--- src/rtl/dcache_refill_assembler_pkg.sv ---
// rtl/dcache_refill_assembler_pkg.sv - shared DCache refill constants and FSM state type
package dcache_refill_assembler_pkg;
  localparam int OFFSET_LEN = 6;
  localparam int LINE_WORDS = 1 << (OFFSET_LEN - 2);
  localparam int WORD_IDX_W = OFFSET_LEN - 2;

  typedef enum logic [1:0] {
    IDLE,
    FILL,
    OUT
  } state_e;
endpackage

--- src/rtl/dcache_refill_assembler_byte_merge.sv ---
// rtl/dcache_refill_assembler_byte_merge.sv - combinational strobe-driven byte merge of store data over an old word
module dcache_byte_merge (
  input  logic [31:0] wdata,
  input  logic [3:0]  wstrb,
  input  logic [31:0] old_data,
  output logic [31:0] merged
);
  always_comb begin
    merged = old_data;
    for (int k = 0; k < 4; k++) begin
      if (wstrb[k]) merged[8*k +: 8] = wdata[8*k +: 8];
    end
  end
endmodule

--- src/rtl/dcache_refill_assembler.sv ---
// rtl/dcache_refill_assembler.sv - assembles a wrapping refill burst into one cache line
module dcache_refill_assembler
  import dcache_refill_assembler_pkg::*;
#(
  parameter int Offset_len = OFFSET_LEN
) (
  input  logic                            clk,
  input  logic                            rstn,
  input  logic                            req_valid,
  output logic                            req_ready,
  input  logic [Offset_len-1:0]           req_offset,
  input  logic                            req_wr,
  input  logic [3:0]                      req_wstrb,
  input  logic [31:0]                     req_wdata,
  input  logic                            beat_valid,
  output logic                            beat_ready,
  input  logic [31:0]                     beat_data,
  input  logic                            beat_last,
  output logic                            crit_valid,
  output logic [31:0]                     crit_data,
  output logic                            line_valid,
  input  logic                            line_ready,
  output logic [(1<<(Offset_len+3))-1:0]  line_data,
  output logic                            err
);
  localparam int LW     = 1 << (Offset_len - 2);
  localparam int WIW    = Offset_len - 2;
  localparam int LINE_W = 1 << (Offset_len + 3);
  localparam logic [WIW-1:0] LAST_CNT = WIW'(LW - 1);

  state_e              state_q, state_d;
  logic [WIW-1:0]      cnt_q, cnt_d;
  logic [WIW-1:0]      start_q, start_d;
  logic                wr_q, wr_d;
  logic [3:0]          wstrb_q, wstrb_d;
  logic [31:0]         wdata_q, wdata_d;
  logic [LINE_W-1:0]   line_q, line_d;
  logic                crit_valid_q, crit_valid_d;
  logic [31:0]         crit_data_q, crit_data_d;
  logic                err_q, err_d;

  logic                beat_fire;
  logic [WIW-1:0]      widx;
  logic [31:0]         merged;
  logic [31:0]         beat_word;
  logic [LW-1:0]       word_en;

  dcache_byte_merge u_merge (
    .wdata    (wdata_q),
    .wstrb    (wstrb_q),
    .old_data (beat_data),
    .merged   (merged)
  );

  // Wrap comes for free from truncating the sum to the word-index width.
  assign beat_fire = (state_q == FILL) && beat_valid;
  assign widx      = start_q + cnt_q;
  assign beat_word = (cnt_q == '0 && wr_q) ? merged : beat_data;

  always_comb begin
    word_en = '0;
    for (int i = 0; i < LW; i++) begin
      word_en[i] = beat_fire && (widx == WIW'(i));
    end
  end

  always_comb begin
    state_d      = state_q;
    cnt_d        = cnt_q;
    start_d      = start_q;
    wr_d         = wr_q;
    wstrb_d      = wstrb_q;
    wdata_d      = wdata_q;
    line_d       = line_q;
    crit_valid_d = 1'b0;
    crit_data_d  = crit_data_q;
    err_d        = 1'b0;
    unique case (state_q)
      IDLE: begin
        if (req_valid) begin
          start_d = req_offset[Offset_len-1:2];
          wr_d    = req_wr;
          wstrb_d = req_wstrb;
          wdata_d = req_wdata;
          cnt_d   = '0;
          state_d = FILL;
        end
      end
      FILL: begin
        for (int i = 0; i < LW; i++) begin
          if (word_en[i]) line_d[32*i +: 32] = beat_word;
        end
        if (beat_valid) begin
          if (cnt_q == '0 && !wr_q) begin
            crit_valid_d = 1'b1;
            crit_data_d  = beat_data;
          end
          // beat_last is only checked, never used to end the burst.
          err_d = beat_last != (cnt_q == LAST_CNT);
          cnt_d = cnt_q + WIW'(1);
          if (cnt_q == LAST_CNT) state_d = OUT;
        end
      end
      OUT: begin
        if (line_ready) state_d = IDLE;
      end
      default: state_d = IDLE;
    endcase
  end

  always_ff @(posedge clk or negedge rstn) begin
    if (!rstn) begin
      state_q      <= IDLE;
      cnt_q        <= '0;
      start_q      <= '0;
      wr_q         <= 1'b0;
      wstrb_q      <= '0;
      wdata_q      <= '0;
      line_q       <= '0;
      crit_valid_q <= 1'b0;
      crit_data_q  <= '0;
      err_q        <= 1'b0;
    end else begin
      state_q      <= state_d;
      cnt_q        <= cnt_d;
      start_q      <= start_d;
      wr_q         <= wr_d;
      wstrb_q      <= wstrb_d;
      wdata_q      <= wdata_d;
      line_q       <= line_d;
      crit_valid_q <= crit_valid_d;
      crit_data_q  <= crit_data_d;
      err_q        <= err_d;
    end
  end

  assign req_ready  = (state_q == IDLE);
  assign beat_ready = (state_q == FILL);
  assign line_valid = (state_q == OUT);
  assign line_data  = line_q;
  assign crit_valid = crit_valid_q;
  assign crit_data  = crit_data_q;
  assign err        = err_q;
endmodule

--- config.mk ---
export PLATFORM = ihp-sg13g2
export DESIGN_NAME = dcache_refill_assembler
export DESIGN_NICKNAME = d
export VERILOG_FILES = /design/src/rtl/dcache_refill_assembler_pkg.sv /design/src/rtl/dcache_refill_assembler_byte_merge.sv /design/src/rtl/dcache_refill_assembler.sv
export SDC_FILE = /design/constraint.sdc
export NUM_CORES = 1
export LEC_CHECK = 0
export BUFFER_PORTS_ARGS = -buffer_cell sg13g2_buf_4
export CAP_MARGIN = 20
export CORE_MARGIN = 20
export CORE_UTILIZATION = 45
export CTS_BUF_LIST = sg13g2_buf_8 sg13g2_buf_16
export DETAILED_ROUTE_END_ITERATION = 10
export PLACE_DENSITY_LB_ADDON = 0.25
export SLEW_MARGIN = 20
export SYNTH_ARGS = -nofsm -noshare
export SYNTH_HDL_FRONTEND = slang
export SYNTH_HIERARCHICAL = 1
export SYNTH_SLANG_ARGS = --single-unit
--- constraint.sdc ---
create_clock -name clk -period 1.8 [get_ports clk]
set_clock_uncertainty 0.1 [all_clocks]
set_input_delay 0.36 -clock clk [delete_from_list [all_inputs] [get_ports clk]]
set_output_delay 0.36 -clock clk [all_outputs]
set_load 0.01 [all_outputs]
== Word level (Yosys, flattened, before mapping) ==
Index checks and enable logic that the tools add are counted.
Cells by class
  add/subtract/negate cells: 2
  reductions and logical operators: 44
  muxes and demuxes: 18
  equal/unequal tests: 23
Operator list (count)
  $eq A4 B4 Y1 const B: 9
  $reduce_and A2 Y1: 17
  $mux W32: 1
  $mux W8: 4
  $logic_and A1 B1 Y1: 19
  $eq A4 B3 Y1 const B: 4
  $eq A4 B2 Y1 const B: 2
  $logic_not A4 Y1: 2
  $mux W2: 4
  $mux W4: 2
  $pmux W4 S2: 1
  $pmux W2 S3: 1
  $reduce_and A3 Y1: 2
  $mux W1: 5
  $add A4 B1 Y4 const B: 1
  $add A4 B4 Y4: 1
  $eq A4 B1 Y1 const B: 1
  $ne A2 B1 Y1 const B: 2
  $ne A2 B2 Y1 const B: 2
  $reduce_and A4 Y1: 1
  $eq A2 B1 Y1 const B: 1
  $eq A2 B2 Y1 const B: 1
  $logic_not A2 Y1: 1
  $reduce_bool A2 Y1: 1
  2 further kinds: 2
Word-level totals
  bits of input ports: 81
  word-level logic and storage cells: 112
  output and inout bits: 549
  flip-flop bits (word level): 593

== Longest topological paths before layout ==
Gate-level depths: netlist of the first run.
  depth after elaboration: 5
  gate-level depth with buffers: 9
  depth with buffers taken out: 5

== Hierarchy ==
Netlist of the first run, hierarchy kept.
Modules (own cells, without submodules)
  dcache_refill_assembler: instances 1, cells an instance 1436, area an instance 43082.8 um^2, sequential area each 29050.4 um^2
  dcache_byte_merge: instances 1, cells an instance 36, area an instance 762.0 um^2, sequential area each 0.0 um^2

== Least setup slack after synthesis of the first run ==
Ideal clock, no wire load.
  kind: input port to flip-flop
  start point: in beat_valid
  end point: reg line_q[270] (netlist: line_data[270])
  path buffers: 3
  arrival time: 1.450 ns
  setup time: 0.122 ns
  data required time: 1.578 ns
  setup slack: 0.128 ns
  stages on the path: 8
  cell sequence: buf_2 > nand3b_1 > buf_2 > nor2_2 > nand2_1 > nor4_2 > buf_8 > mux2_1
Between the ends
  longest elaborated chain between the ends: 3
Ends and longest elaborated chain
  from (decl): RTL line dcache_refill_assembler.sv:15  | input logic beat_valid,
  $logic_and A1 B1 Y1: RTL line dcache_refill_assembler.sv:56  | assign beat_fire = (state_q == FILL) && beat_valid;
  $logic_and A1 B1 Y1: RTL line dcache_refill_assembler.sv:63  | word_en[i] = beat_fire && (widx == WIW'(i));
  $reduce_and A2 Y1 (no source line)
  to (signal assigned): RTL line dcache_refill_assembler.sv:130  | line_q <= line_d;
  to (decl): RTL line dcache_refill_assembler.sv:37  | logic [LINE_W-1:0] line_q, line_d;
No other way between the ends.
A chain may end at the register's enable or synchronous reset.

== Final worst setup path of the first run ==
  start point: reg cnt_q[1]
  end point: reg line_q[106] (netlist: line_data[106])
Between the ends
  longest elaborated chain between the ends: 4
  elaborated cells between the ends (all ways): 7
  those cells by class: 1 x add/sub; 1 x eq/ne; 1 x mux; 4 x reduce/logical
Ends and longest elaborated chain
  from (decl): RTL line dcache_refill_assembler.sv:32  | logic [WIW-1:0] cnt_q, cnt_d;
  from (signal assigned): RTL line dcache_refill_assembler.sv:125  | cnt_q <= cnt_d;
  $add A4 B4 Y4: RTL line dcache_refill_assembler.sv:57  | assign widx = start_q + cnt_q;
  $eq A4 B2 Y1: RTL line dcache_refill_assembler.sv:63
  $logic_and A1 B1 Y1: RTL line dcache_refill_assembler.sv:63
  $reduce_and A2 Y1 (no source line)
Several ways; a longest one is shown, not always the timed one.

==> flow_metrics.env, run 1 <==
export IMPL_first_global_vias=16800
export IMPL_grt_util_all_layers=0.115
export IMPL_viasPerCell=6.12
export IMPL_worstMarginPinSlew_ns=0.320
export IMPL_gp_congestion=0.630
export IMPL_nets=2468
export IMPL_drive_gt1_frac=0.380
export IMPL_fin_util=0.620
export IMPL_p_leak_nw=2910
export IMPL_io_buffers=627
export IMPL_dieArea_mm2=0.124
export IMPL_relSlewSlack=0.872
export IMPL_rows=81
export IMPL_min_from="req_wdata[20]"
export IMPL_area_delta_synth_final_pct=34.9
export IMPL_arrival_ns=1.86
export IMPL_path_class="reg -> reg"
export IMPL_cts_tree="done"
export IMPL_core_mm2=0.0954
export IMPL_dp_hpwl_um=91200
export IMPL_holdWs_ns=0.114
export IMPL_crit_path_end_kind="register"
export IMPL_critical_path_startpoint="cnt_q[1]"
export IMPL_min_path_type="in -> reg"
export IMPL_postSynthAreaPerCell_um2=29.8
export IMPL_cts_made_buffers=92
export IMPL_vias=14600
export IMPL_ir_drop_uv=18100
export IMPL_ys_warn_count=4
export IMPL_grt_pass1_wl_um=155000
export IMPL_worst_path_max_fanout=8
export IMPL_fp_dieH_um=352
export IMPL_num_io_pins=630
export IMPL_syn_inst=1472
export IMPL_rr_startpoint="cnt_q[1]"
export IMPL_htree_levels=4
export IMPL_tns_ns=0
export IMPL_grt_max_degree=17
export IMPL_start_util=0.460
export IMPL_postRouteAntennaNets=0
export IMPL_maxCapViolCount=0
export IMPL_cts_buffer_depth=3
export IMPL_cp_required_ns=1.91
export IMPL_hold_viol=0
export IMPL_drt_first_pass_iters=4
export IMPL_fin_area_mm2=0.0591
export IMPL_synth_area_mm2=0.0438
export IMPL_min_period_ns=1.75
export IMPL_die_w_um=352
export IMPL_syn_num_nets=1553
export IMPL_violations="fanout limit"
export IMPL_grt_overflow=0
export IMPL_cts_sinks=593
export IMPL_critPathLaunchType="register"
export IMPL_clock_fmax_mhz=571
export IMPL_synth_cell_type_count=34
export IMPL_first_iter_violations=556
export IMPL_taps=0
export IMPL_power_density_mw_per_mm2=1020
export IMPL_cts_root_buf="buf_16"
export IMPL_fanout_violations=1
export IMPL_outcome="complete, but fails checks"
export IMPL_clk_latency_ns=0.34
export IMPL_fin_crit_sh=0.973
export IMPL_wirelength_um=112000
export IMPL_drc=0
export IMPL_ys_ff_latch=593
export IMPL_placed_cell_area_mm2=0.0545
export IMPL_post_drt_wl_per_cell_um=46.8
export IMPL_clk_pin_slew_ns=0.03
export IMPL_antenna_found_initial=0
export IMPL_n_fill_cell=4150
export IMPL_antennaDiodeCount=0
export IMPL_yosysSeqAreaShare=0.663
export IMPL_slew_violations=0
export IMPL_setup_viol_count_final=0
[registers in the layout (all words and copies together), names as in the netlist]
signal	cells
wr_q	1
cnt_q	4
start_q	4
wstrb_q	4
crit_valid	1
state_q	2
line_data	512
wdata_q	32
crit_data	32
err	1
[path summary, 6_finish.rpt]
path	end	slack (ns)	depth (start not counted)
max in group asynchronous	crit_data[31]	0.63	5
worst max-delay path	line_data[106]	0.05	8
worst min-delay path	wdata_q[20]	0.11	2
min in group asynchronous	line_data[437]	0.29	2
worst min register to register	wdata_q[5]	0.21	1
worst max register to register	line_data[106]	0.05	8
[cell families after synthesis]
logic type	Yosys count	share of synthesized area
mux	649	0.269
flops	593	0.663
buf+inv	152	0.0483
simple gates	47	0.0116
compound gates	22	0.00571
xor+xnor	9	0.00298
[final cells by class]
| cell class | count | area [um^2] | area share |
|---|---|---|---|
| clock buffers | 98 | 4450 | 0.0752 |
| clock inverters | 1 | 5.44 | 0.0000920 |
| inverters | 4 | 21.8 | 0.000368 |
| multi-input cells | 727 | 12700 | 0.214 |
| flip-flops and latches | 593 | 29100 | 0.491 |
| repair buffers | 969 | 12900 | 0.219 |
[routing by layer]
metal | routed length, um | share of wire | GRT usage
Metal2 | 47300 | 0.42 | 0.219
Metal5 | 0 | 0 | 0
Metal3 | 64300 | 0.57 | 0.238
Metal4 | 429 | 0.0038 | 0.000307
[through the flow]
step	setup WS (ns)	instances	total power [W]
2_1_floorplan	0.128	1472	0.0373
3_3_place_gp	-0.0840	2280	0.0479
3_5_place_dp	-0.120	2282	0.0482
4_1_cts	-0.000000222	2385	0.0601
5_1_grt	-0.0193	2392	0.0621
6_report	0.0492	2392	0.0601
[critical path, stage by stage (launching register included)]
cell and delay (ns):
dfrbpq_2 0.21, a22oi_1 0.14, o21ai_1 0.11, buf_2 0.10
and3_1 0.21, o21ai_1 0.26, buf_4 0.21, buf_2 0.12
mux2_1 0.17
[cell usage in the layout (no fill, tap or decap), drive strengths merged]
master / n
nor3: 5
xor2: 3
buf: 1067
a21oi: 8
mux2: 649
nand3b: 3
nor4: 3
a21o: 2
a221oi: 2
and3: 1
nor2: 6
or4: 1
a22oi: 3
nor2b: 1
nand2: 8
and2: 3
xnor2: 6
inv: 5
nand3: 5
nand4: 5
o21ai: 7
dfrbpq: 593
nand2b: 2
or2: 2
or3: 2
[synthesized netlist by cell type (all sizes together)]
library cell	instances	area share
xor2	3	0.00099
inv	4	0.00050
and3	1	0.00029
dfrbpq	593	0.66
mux2	649	0.27
xnor2	6	0.0020
a21o	2	0.00058
nor3	5	0.0015
buf	148	0.048
or2	2	0.00046
and2	3	0.00062
nor2b	1	0.00029
or3	2	0.00058
nor4	3	0.0015
a22oi	3	0.00074
nand3	5	0.0010
a21oi	8	0.0023
a221oi	2	0.00066
nand3b	3	0.00087
or4	1	0.00037
nor2	6	0.0011
nand2	8	0.0013
nand4	5	0.0012
nand2b	2	0.00041
o21ai	7	0.0014
[what timing repair did]
item                       4_1_cts  5_1_grt
pin swaps                        3       10
setup buffers                    4        7
hold buffers                     0        0
setup endpoints to repair       87      285
resized for setup                0       15
[power by group]
part	internal [W]	switching (W)	total, W
logic	0.0113	0.00734	0.0186
clock network	0.00790	0.00395	0.0119
registers	0.0267	0.00288	0.0296
total	0.0459	0.0142	0.0601
No activity file was read; power rests on OpenSTA's default activity.
==> run 2, diff against run 1 <==
clock period = 1.6 ns   (was 1.8 ns; I/O delays follow)
==> run 2 against run 1 <==
- the flow finishes with violations (fanout limit, setup timing)
- design area rose by 7.2%
- global-route usage rose by 0.38 points
- maximum frequency rose by 3.0%
- core utilization rose by 4.5 points
- count of clock-buffer cells in the layout did not move
- routed wire length rose by 4.0%
- sequential cell count did not move
- sequential power rose by 13%
- worst hold slack got worse by 0.042 ns
- final cell count rose by 5.6%
- largest cell class unchanged
==> flow_metrics.env, run 2 (synthesis results as in run 1) <==
export IMPL_outcome="complete, but fails checks"
export IMPL_violations="fanout limit, setup timing"
export IMPL_num_io_pins=630
export IMPL_taps=0
export IMPL_dp_hpwl_um=93200
export IMPL_rsz0062_at_grt="yes"
export IMPL_postRouteAntennaNets=0
export IMPL_worst_path_max_fanout=8
export IMPL_hold_depth=3
export IMPL_largest_reg_flops=512
export IMPL_gp_congestion=0.632
export IMPL_grt_pass1_wl_um=160000
export IMPL_core_mm2=0.0954
export IMPL_clk_pin_slew_ns=0.02
export IMPL_start_util=0.460
export IMPL_drt_first_pass_iters=4
export IMPL_dieArea_mm2=0.124
export IMPL_arrival_ns=1.81
export IMPL_min_from="beat_last"
export IMPL_rows=81
export IMPL_antenna_found_initial=0
export IMPL_cts_made_buffers=92
export IMPL_io_buffers=627
export IMPL_cts_tree="done"
export IMPL_fanout_violations=1
export IMPL_cts_sinks=593
export IMPL_crit_chain="a22oi_1, buf_2, o21ai_1, buf_2, nand3b_1, nor3_2, buf_2, buf_8, buf_16, mux2_1"
export IMPL_r2r_slack_ns=-0.1
export IMPL_cts_root_buf="buf_16"
export IMPL_htree_levels=4
export IMPL_hold_viol=0
export IMPL_placed_cell_area_mm2=0.0565
export IMPL_viasPerCell=6.04
export IMPL_min_path_type="in -> reg"
export IMPL_worstMarginPinSlew_ns=0.248
export IMPL_metal4_usage=0.00119
export IMPL_holdWs_ns=0.0718
export IMPL_cts_buffer_depth=3
export IMPL_power_density_mw_per_mm2=1110
export IMPL_setup_viol_count_final=300
export IMPL_fin_crit_sh=1.06
export IMPL_cp_required_ns=1.71
export IMPL_drc=0
export IMPL_mostFrequentLayoutCells="buf_4, mux2_1, dfrbpq_1"
export IMPL_post_drt_wl_per_cell_um=46.1
export IMPL_path_common_cell="buf_2"
export IMPL_clock_fmax_mhz=588
export IMPL_nets=2603
export IMPL_hold_buffers=0
export IMPL_first_iter_violations=701
export IMPL_path_class="reg -> reg"
export IMPL_grtUsagemetal3=0.240
export IMPL_relSlewSlack=0.901
export IMPL_area_delta_synth_final_pct=44.6
export IMPL_fin_area_mm2=0.0634
export IMPL_crit_path_end_kind="register"
export IMPL_fp_dieH_um=352
export IMPL_n_fill_cell=3883
export IMPL_reg2reg_depth=10
export IMPL_wirelength_um=116000
export IMPL_p_leak_nw=2750
export IMPL_drive_gt1_frac=0.414
export IMPL_setup_slack_ns=-0.0996
export IMPL_worstReg2RegEnd="line_data[493]"
export IMPL_vias=15300
export IMPL_slew_violations=0
export IMPL_die_w_um=352
export IMPL_rr_startpoint="cnt_q[1]"
export IMPL_grt_util_all_layers=0.119
export IMPL_min_period_ns=1.70
export IMPL_antennaDiodeCount=0
export IMPL_crit_slowest_cell="o21ai_1"
export IMPL_grt_max_degree=17
export IMPL_critPathLaunchType="register"
export IMPL_first_global_vias=17300
export IMPL_top_usage_layer="Metal3"
export IMPL_final_common_cell="buf_4"
export IMPL_grt_overflow=0
export IMPL_clk_latency_ns=0.34
export IMPL_grt_use_metal2=0.232
export IMPL_whs_endpoint="err"
export IMPL_max_stage_delay_ns=0.20
export IMPL_ir_drop_uv=28700
export IMPL_maxCapViolCount=0
-- run 2: cell count changes in the layout (fill, tap and decap cells not counted), moves of 3 or more --
cell / previous run / this run
mux2_2: 8 / 18
buf_16: 99 / 162
buf_1: 183 / 196
mux2_1: 641 / 631
buf_8: 57 / 111
buf_2: 66 / 74
nand2_1: 8 / 5
nand2_2: 0 / 3
buf_4: 662 / 659
-- run 2: layout make-up --
class                      instances  area (um^2)  area share
clock buffer                      98         4450      0.0701
timing repair buffer            1104        17200       0.271
multi-input combinational        727        12700       0.200
sequential                       593        29100       0.458
inverter                           4         21.8    0.000343
clock inverter                     1         5.44   0.0000858
-- run 2: what timing repair did --
item | 4_1_cts | 5_1_grt
setup buffers | 46 | 51
setup endpoints to repair | 393 | 509
gates resized for setup | 69 | 91
pin swaps | 14 | 19
-- run 2: worst max-delay path, delay by kind of cell, from the launching register on --
| family | cells | cell delay [ns] |
|---|---|---|
| multiplexers | 1 | 0.16 |
| flip-flops | 1 | 0.19 |
| AND/OR/NAND/NOR | 2 | 0.29 |
| AO/OA/AOI/OAI | 2 | 0.29 |
| buffers and inverters | 5 | 0.54 |
-- run 2: how the worst max path moves through the flow --
stage          startpoint        endpoint  cells past startpoint  slack, ns
6_report         cnt_q[1]  line_data[493]                     10       -0.1
5_1_grt          cnt_q[1]   line_data[75]                     11      -0.17
4_1_cts          cnt_q[1]  line_data[240]                      9      -0.06
3_5_place_dp   beat_valid    line_data[0]                      8      -0.17
3_3_place_gp   beat_valid    line_data[1]                      8      -0.13
2_1_floorplan  beat_valid  line_data[334]                      8     0.0008
-- run 2: layer usage --
metal / routed length, um / part of all wire
Metal4: 835 / 0.0072
Metal3: 65300 / 0.56
Metal5: 0 / 0
Metal2: 50300 / 0.43
-- run 2: power by group --
| part | switching (W) | total [W] | internal [W] |
|---|---|---|---|
| Combinational | 0.00883 | 0.0237 | 0.0149 |
| Sequential | 0.00337 | 0.0334 | 0.0300 |
| Clock | 0.00444 | 0.0133 | 0.00889 |
| Total | 0.0166 | 0.0705 | 0.0538 |
-- run 2: through the flow --
step / setup WS [ns] / instances / power (W) / setup TNS (ns) / utilization
floorplan: 0.000825 / 1472 / 0.0420 / 0 / -
global placement: -0.133 / 2331 / 0.0550 / -16.69 / 0.592
detailed placement: -0.173 / 2333 / 0.0554 / -26.85 / 0.592
CTS: -0.0577 / 2478 / 0.0695 / -2.30 / 0.651
global route: -0.168 / 2527 / 0.0728 / -53.41 / 0.665
finish: -0.0996 / 2527 / 0.0705 / -9.56 / 0.665
==> run 3, diff against run 2 <==
==> constraint.sdc (replaced) <==
create_clock -name clk -period 1.6 [get_ports clk]
set_clock_uncertainty 0.1 [all_clocks]
set_input_delay 0.16 -clock clk [delete_from_list [all_inputs] [get_ports clk]]
set_output_delay 0.16 -clock clk [all_outputs]
set_load 0.01 [all_outputs]
==> run 3 against run 2 <==
- the run still ends with fanout limit, setup timing unresolved
- sequential cell count unchanged
- die area unchanged
- design area up 1.6%
- first-iteration DRC count down 8.3%
- final cell count up 2.6%
- core utilization up 1.1 points
- maximum frequency up 1.9%
- non-clock buffer count up 65
- count of clock-buffer cells in the layout unchanged
- routed wire length up 0.72%
- critical path depth down 1
- largest cell class unchanged
- highest routed layer unchanged
==> flow_metrics.env, run 3 (synthesis results as in run 1) <==
export IMPL_clock_fmax_mhz=600
export IMPL_worst_path_max_fanout=7
export IMPL_final_common_cell="buf_4"
export IMPL_rsz0062_at_grt="yes"
export IMPL_rows=81
export IMPL_cp_required_ns=1.71
export IMPL_htree_levels=4
export IMPL_drive_gt1_frac=0.397
export IMPL_die_w_um=352
export IMPL_mostFrequentLayoutCells="buf_4, mux2_1, dfrbpq_1"
export IMPL_first_iter_violations=643
export IMPL_clk_pin_slew_ns=0.02
export IMPL_gp_congestion=0.630
export IMPL_grt_pass1_wl_um=160000
export IMPL_dieArea_mm2=0.124
export IMPL_setup_viol_count_final=121
export IMPL_post_drt_wl_per_cell_um=45.3
export IMPL_antenna_found_initial=0
export IMPL_holdWs_ns=0.0418
export IMPL_crit_path_end_kind="register"
export IMPL_power_density_mw_per_mm2=1100
export IMPL_hold_viol=0
export IMPL_cts_tree="done"
export IMPL_tns_ns=-2.23
export IMPL_vias=15500
export IMPL_cts_made_buffers=92
export IMPL_io_buffers=627
export IMPL_area_delta_synth_final_pct=46.9
export IMPL_fin_crit_sh=1.04
export IMPL_fp_dieH_um=352
export IMPL_critPathLaunchType="register"
export IMPL_p_leak_nw=2710
export IMPL_outcome="complete, but fails checks"
export IMPL_violations="fanout limit, setup timing"
export IMPL_min_path_type="in -> reg"
export IMPL_wirelength_um=117000
export IMPL_nets=2668
export IMPL_num_io_pins=630
export IMPL_viasPerCell=5.98
export IMPL_cts_buffer_depth=3
export IMPL_antennaDiodeCount=0
export IMPL_dp_hpwl_um=92400
export IMPL_relSlewSlack=0.881
export IMPL_cts_root_buf="buf_16"
export IMPL_fanout_violations=1
export IMPL_taps=0
export IMPL_clk_latency_ns=0.33
export IMPL_reg2reg_depth=9
export IMPL_grt_overflow=0
export IMPL_postRouteAntennaNets=0
export IMPL_largest_reg_flops=512
export IMPL_slew_violations=0
export IMPL_arrival_ns=1.78
export IMPL_ir_drop_uv=14600
export IMPL_grt_util_all_layers=0.118
export IMPL_grt_max_degree=17
export IMPL_core_mm2=0.0954
export IMPL_pre_cts_ws_ns=-0.163
export IMPL_drt_first_pass_iters=4
export IMPL_n_fill_cell=3861
export IMPL_drc=0
export IMPL_path_class="reg -> reg"
export IMPL_hold_depth=4
export IMPL_cts_sinks=593
export IMPL_min_period_ns=1.67
export IMPL_worstMarginPinSlew_ns=0.298
export IMPL_setup_slack_ns=-0.0672
export IMPL_maxCapViolCount=0
export IMPL_start_util=0.460
export IMPL_first_global_vias=17500
-- run 3: cell count changes in the layout (fill, tap and decap cells not counted), moves of 3 or more --
cell	delta
dlygate4sd3_1	+77
buf_2	-21
buf_1	+16
mux2_1	-8
mux2_2	+8
buf_4	-4
buf_16	-3
dfrbpq_1	-3
dfrbpq_2	+3
nand2_1	+3
nand2_2	-3
-- run 3: routing by layer --
metal / routed length (um) / global-route usage / part of all wire / vias to the layer above
Metal2: 52600 / 0.236 / 0.45 / 7487
Metal1: - / - / - / 7923
Metal4: 418 / 0 / 0.0036 / 0
Metal5: 0 / 0 / 0 / -
Metal3: 64200 / 0.236 / 0.55 / 83
-- run 3: cell type report --
type,instances,area [um^2],share of cell area
Clock buffer,98,4450,0.0690
Clock inverter,1,5.44,0.0000845
Inverter,4,21.8,0.000338
Multi-Input combinational cell,727,12700,0.198
Sequential cell,593,29100,0.451
Timing Repair Buffer,1169,18200,0.282
-- run 3: metrics by stage --
stage,power [W],area (um^2),std cells,utilization
after floorplan,0.0420,43800,1472,-
after global placement,0.0548,56100,2332,0.588
after detailed placement,0.0552,56100,2332,0.588
after CTS,0.0690,62100,2526,0.651
after global routing,0.0729,64400,2592,0.675
final,0.0706,64400,2592,0.675
-- run 3: where the power goes --
part | switching, W | internal, W | total, W
Clock | 0.00446 | 0.00889 | 0.0134
Combinational | 0.00883 | 0.0150 | 0.0238
Sequential | 0.00338 | 0.0301 | 0.0334
-- run 3: path summary, 6_finish.rpt --
check	start	to	slack (ns)
hold / removal	beat_valid	cnt_q[2]	0.04
hold reg to reg	wdata_q[7]	wdata_q[7]	0.21
setup reg to reg	cnt_q[1]	line_data[106]	-0.07
setup / recovery	cnt_q[1]	line_data[106]	-0.07
max in group asynchronous	rstn	line_data[443]	0.77
min in group asynchronous	rstn	line_data[22]	0.09
-- run 3: what timing repair did --
| item | CTS | global route |
|---|---|---|
| hold buffers | 77 | 0 |
| pin swaps | 16 | 19 |
| setup buffers | 20 | 66 |
| setup endpoints to repair | 291 | 478 |
| resized for setup | 17 | 179 |
| hold endpoints to repair | 77 | 0 |
-- run 3: critical path, cell delays in order, from the launching register on --
cell,delay (ns)
dfrbpq_2,0.21
a22oi_1,0.10
o21ai_1,0.16
buf_2,0.13
a21oi_2,0.11
buf_2,0.12
o21ai_1,0.15
buf_4,0.19
buf_8,0.10
mux2_1,0.17
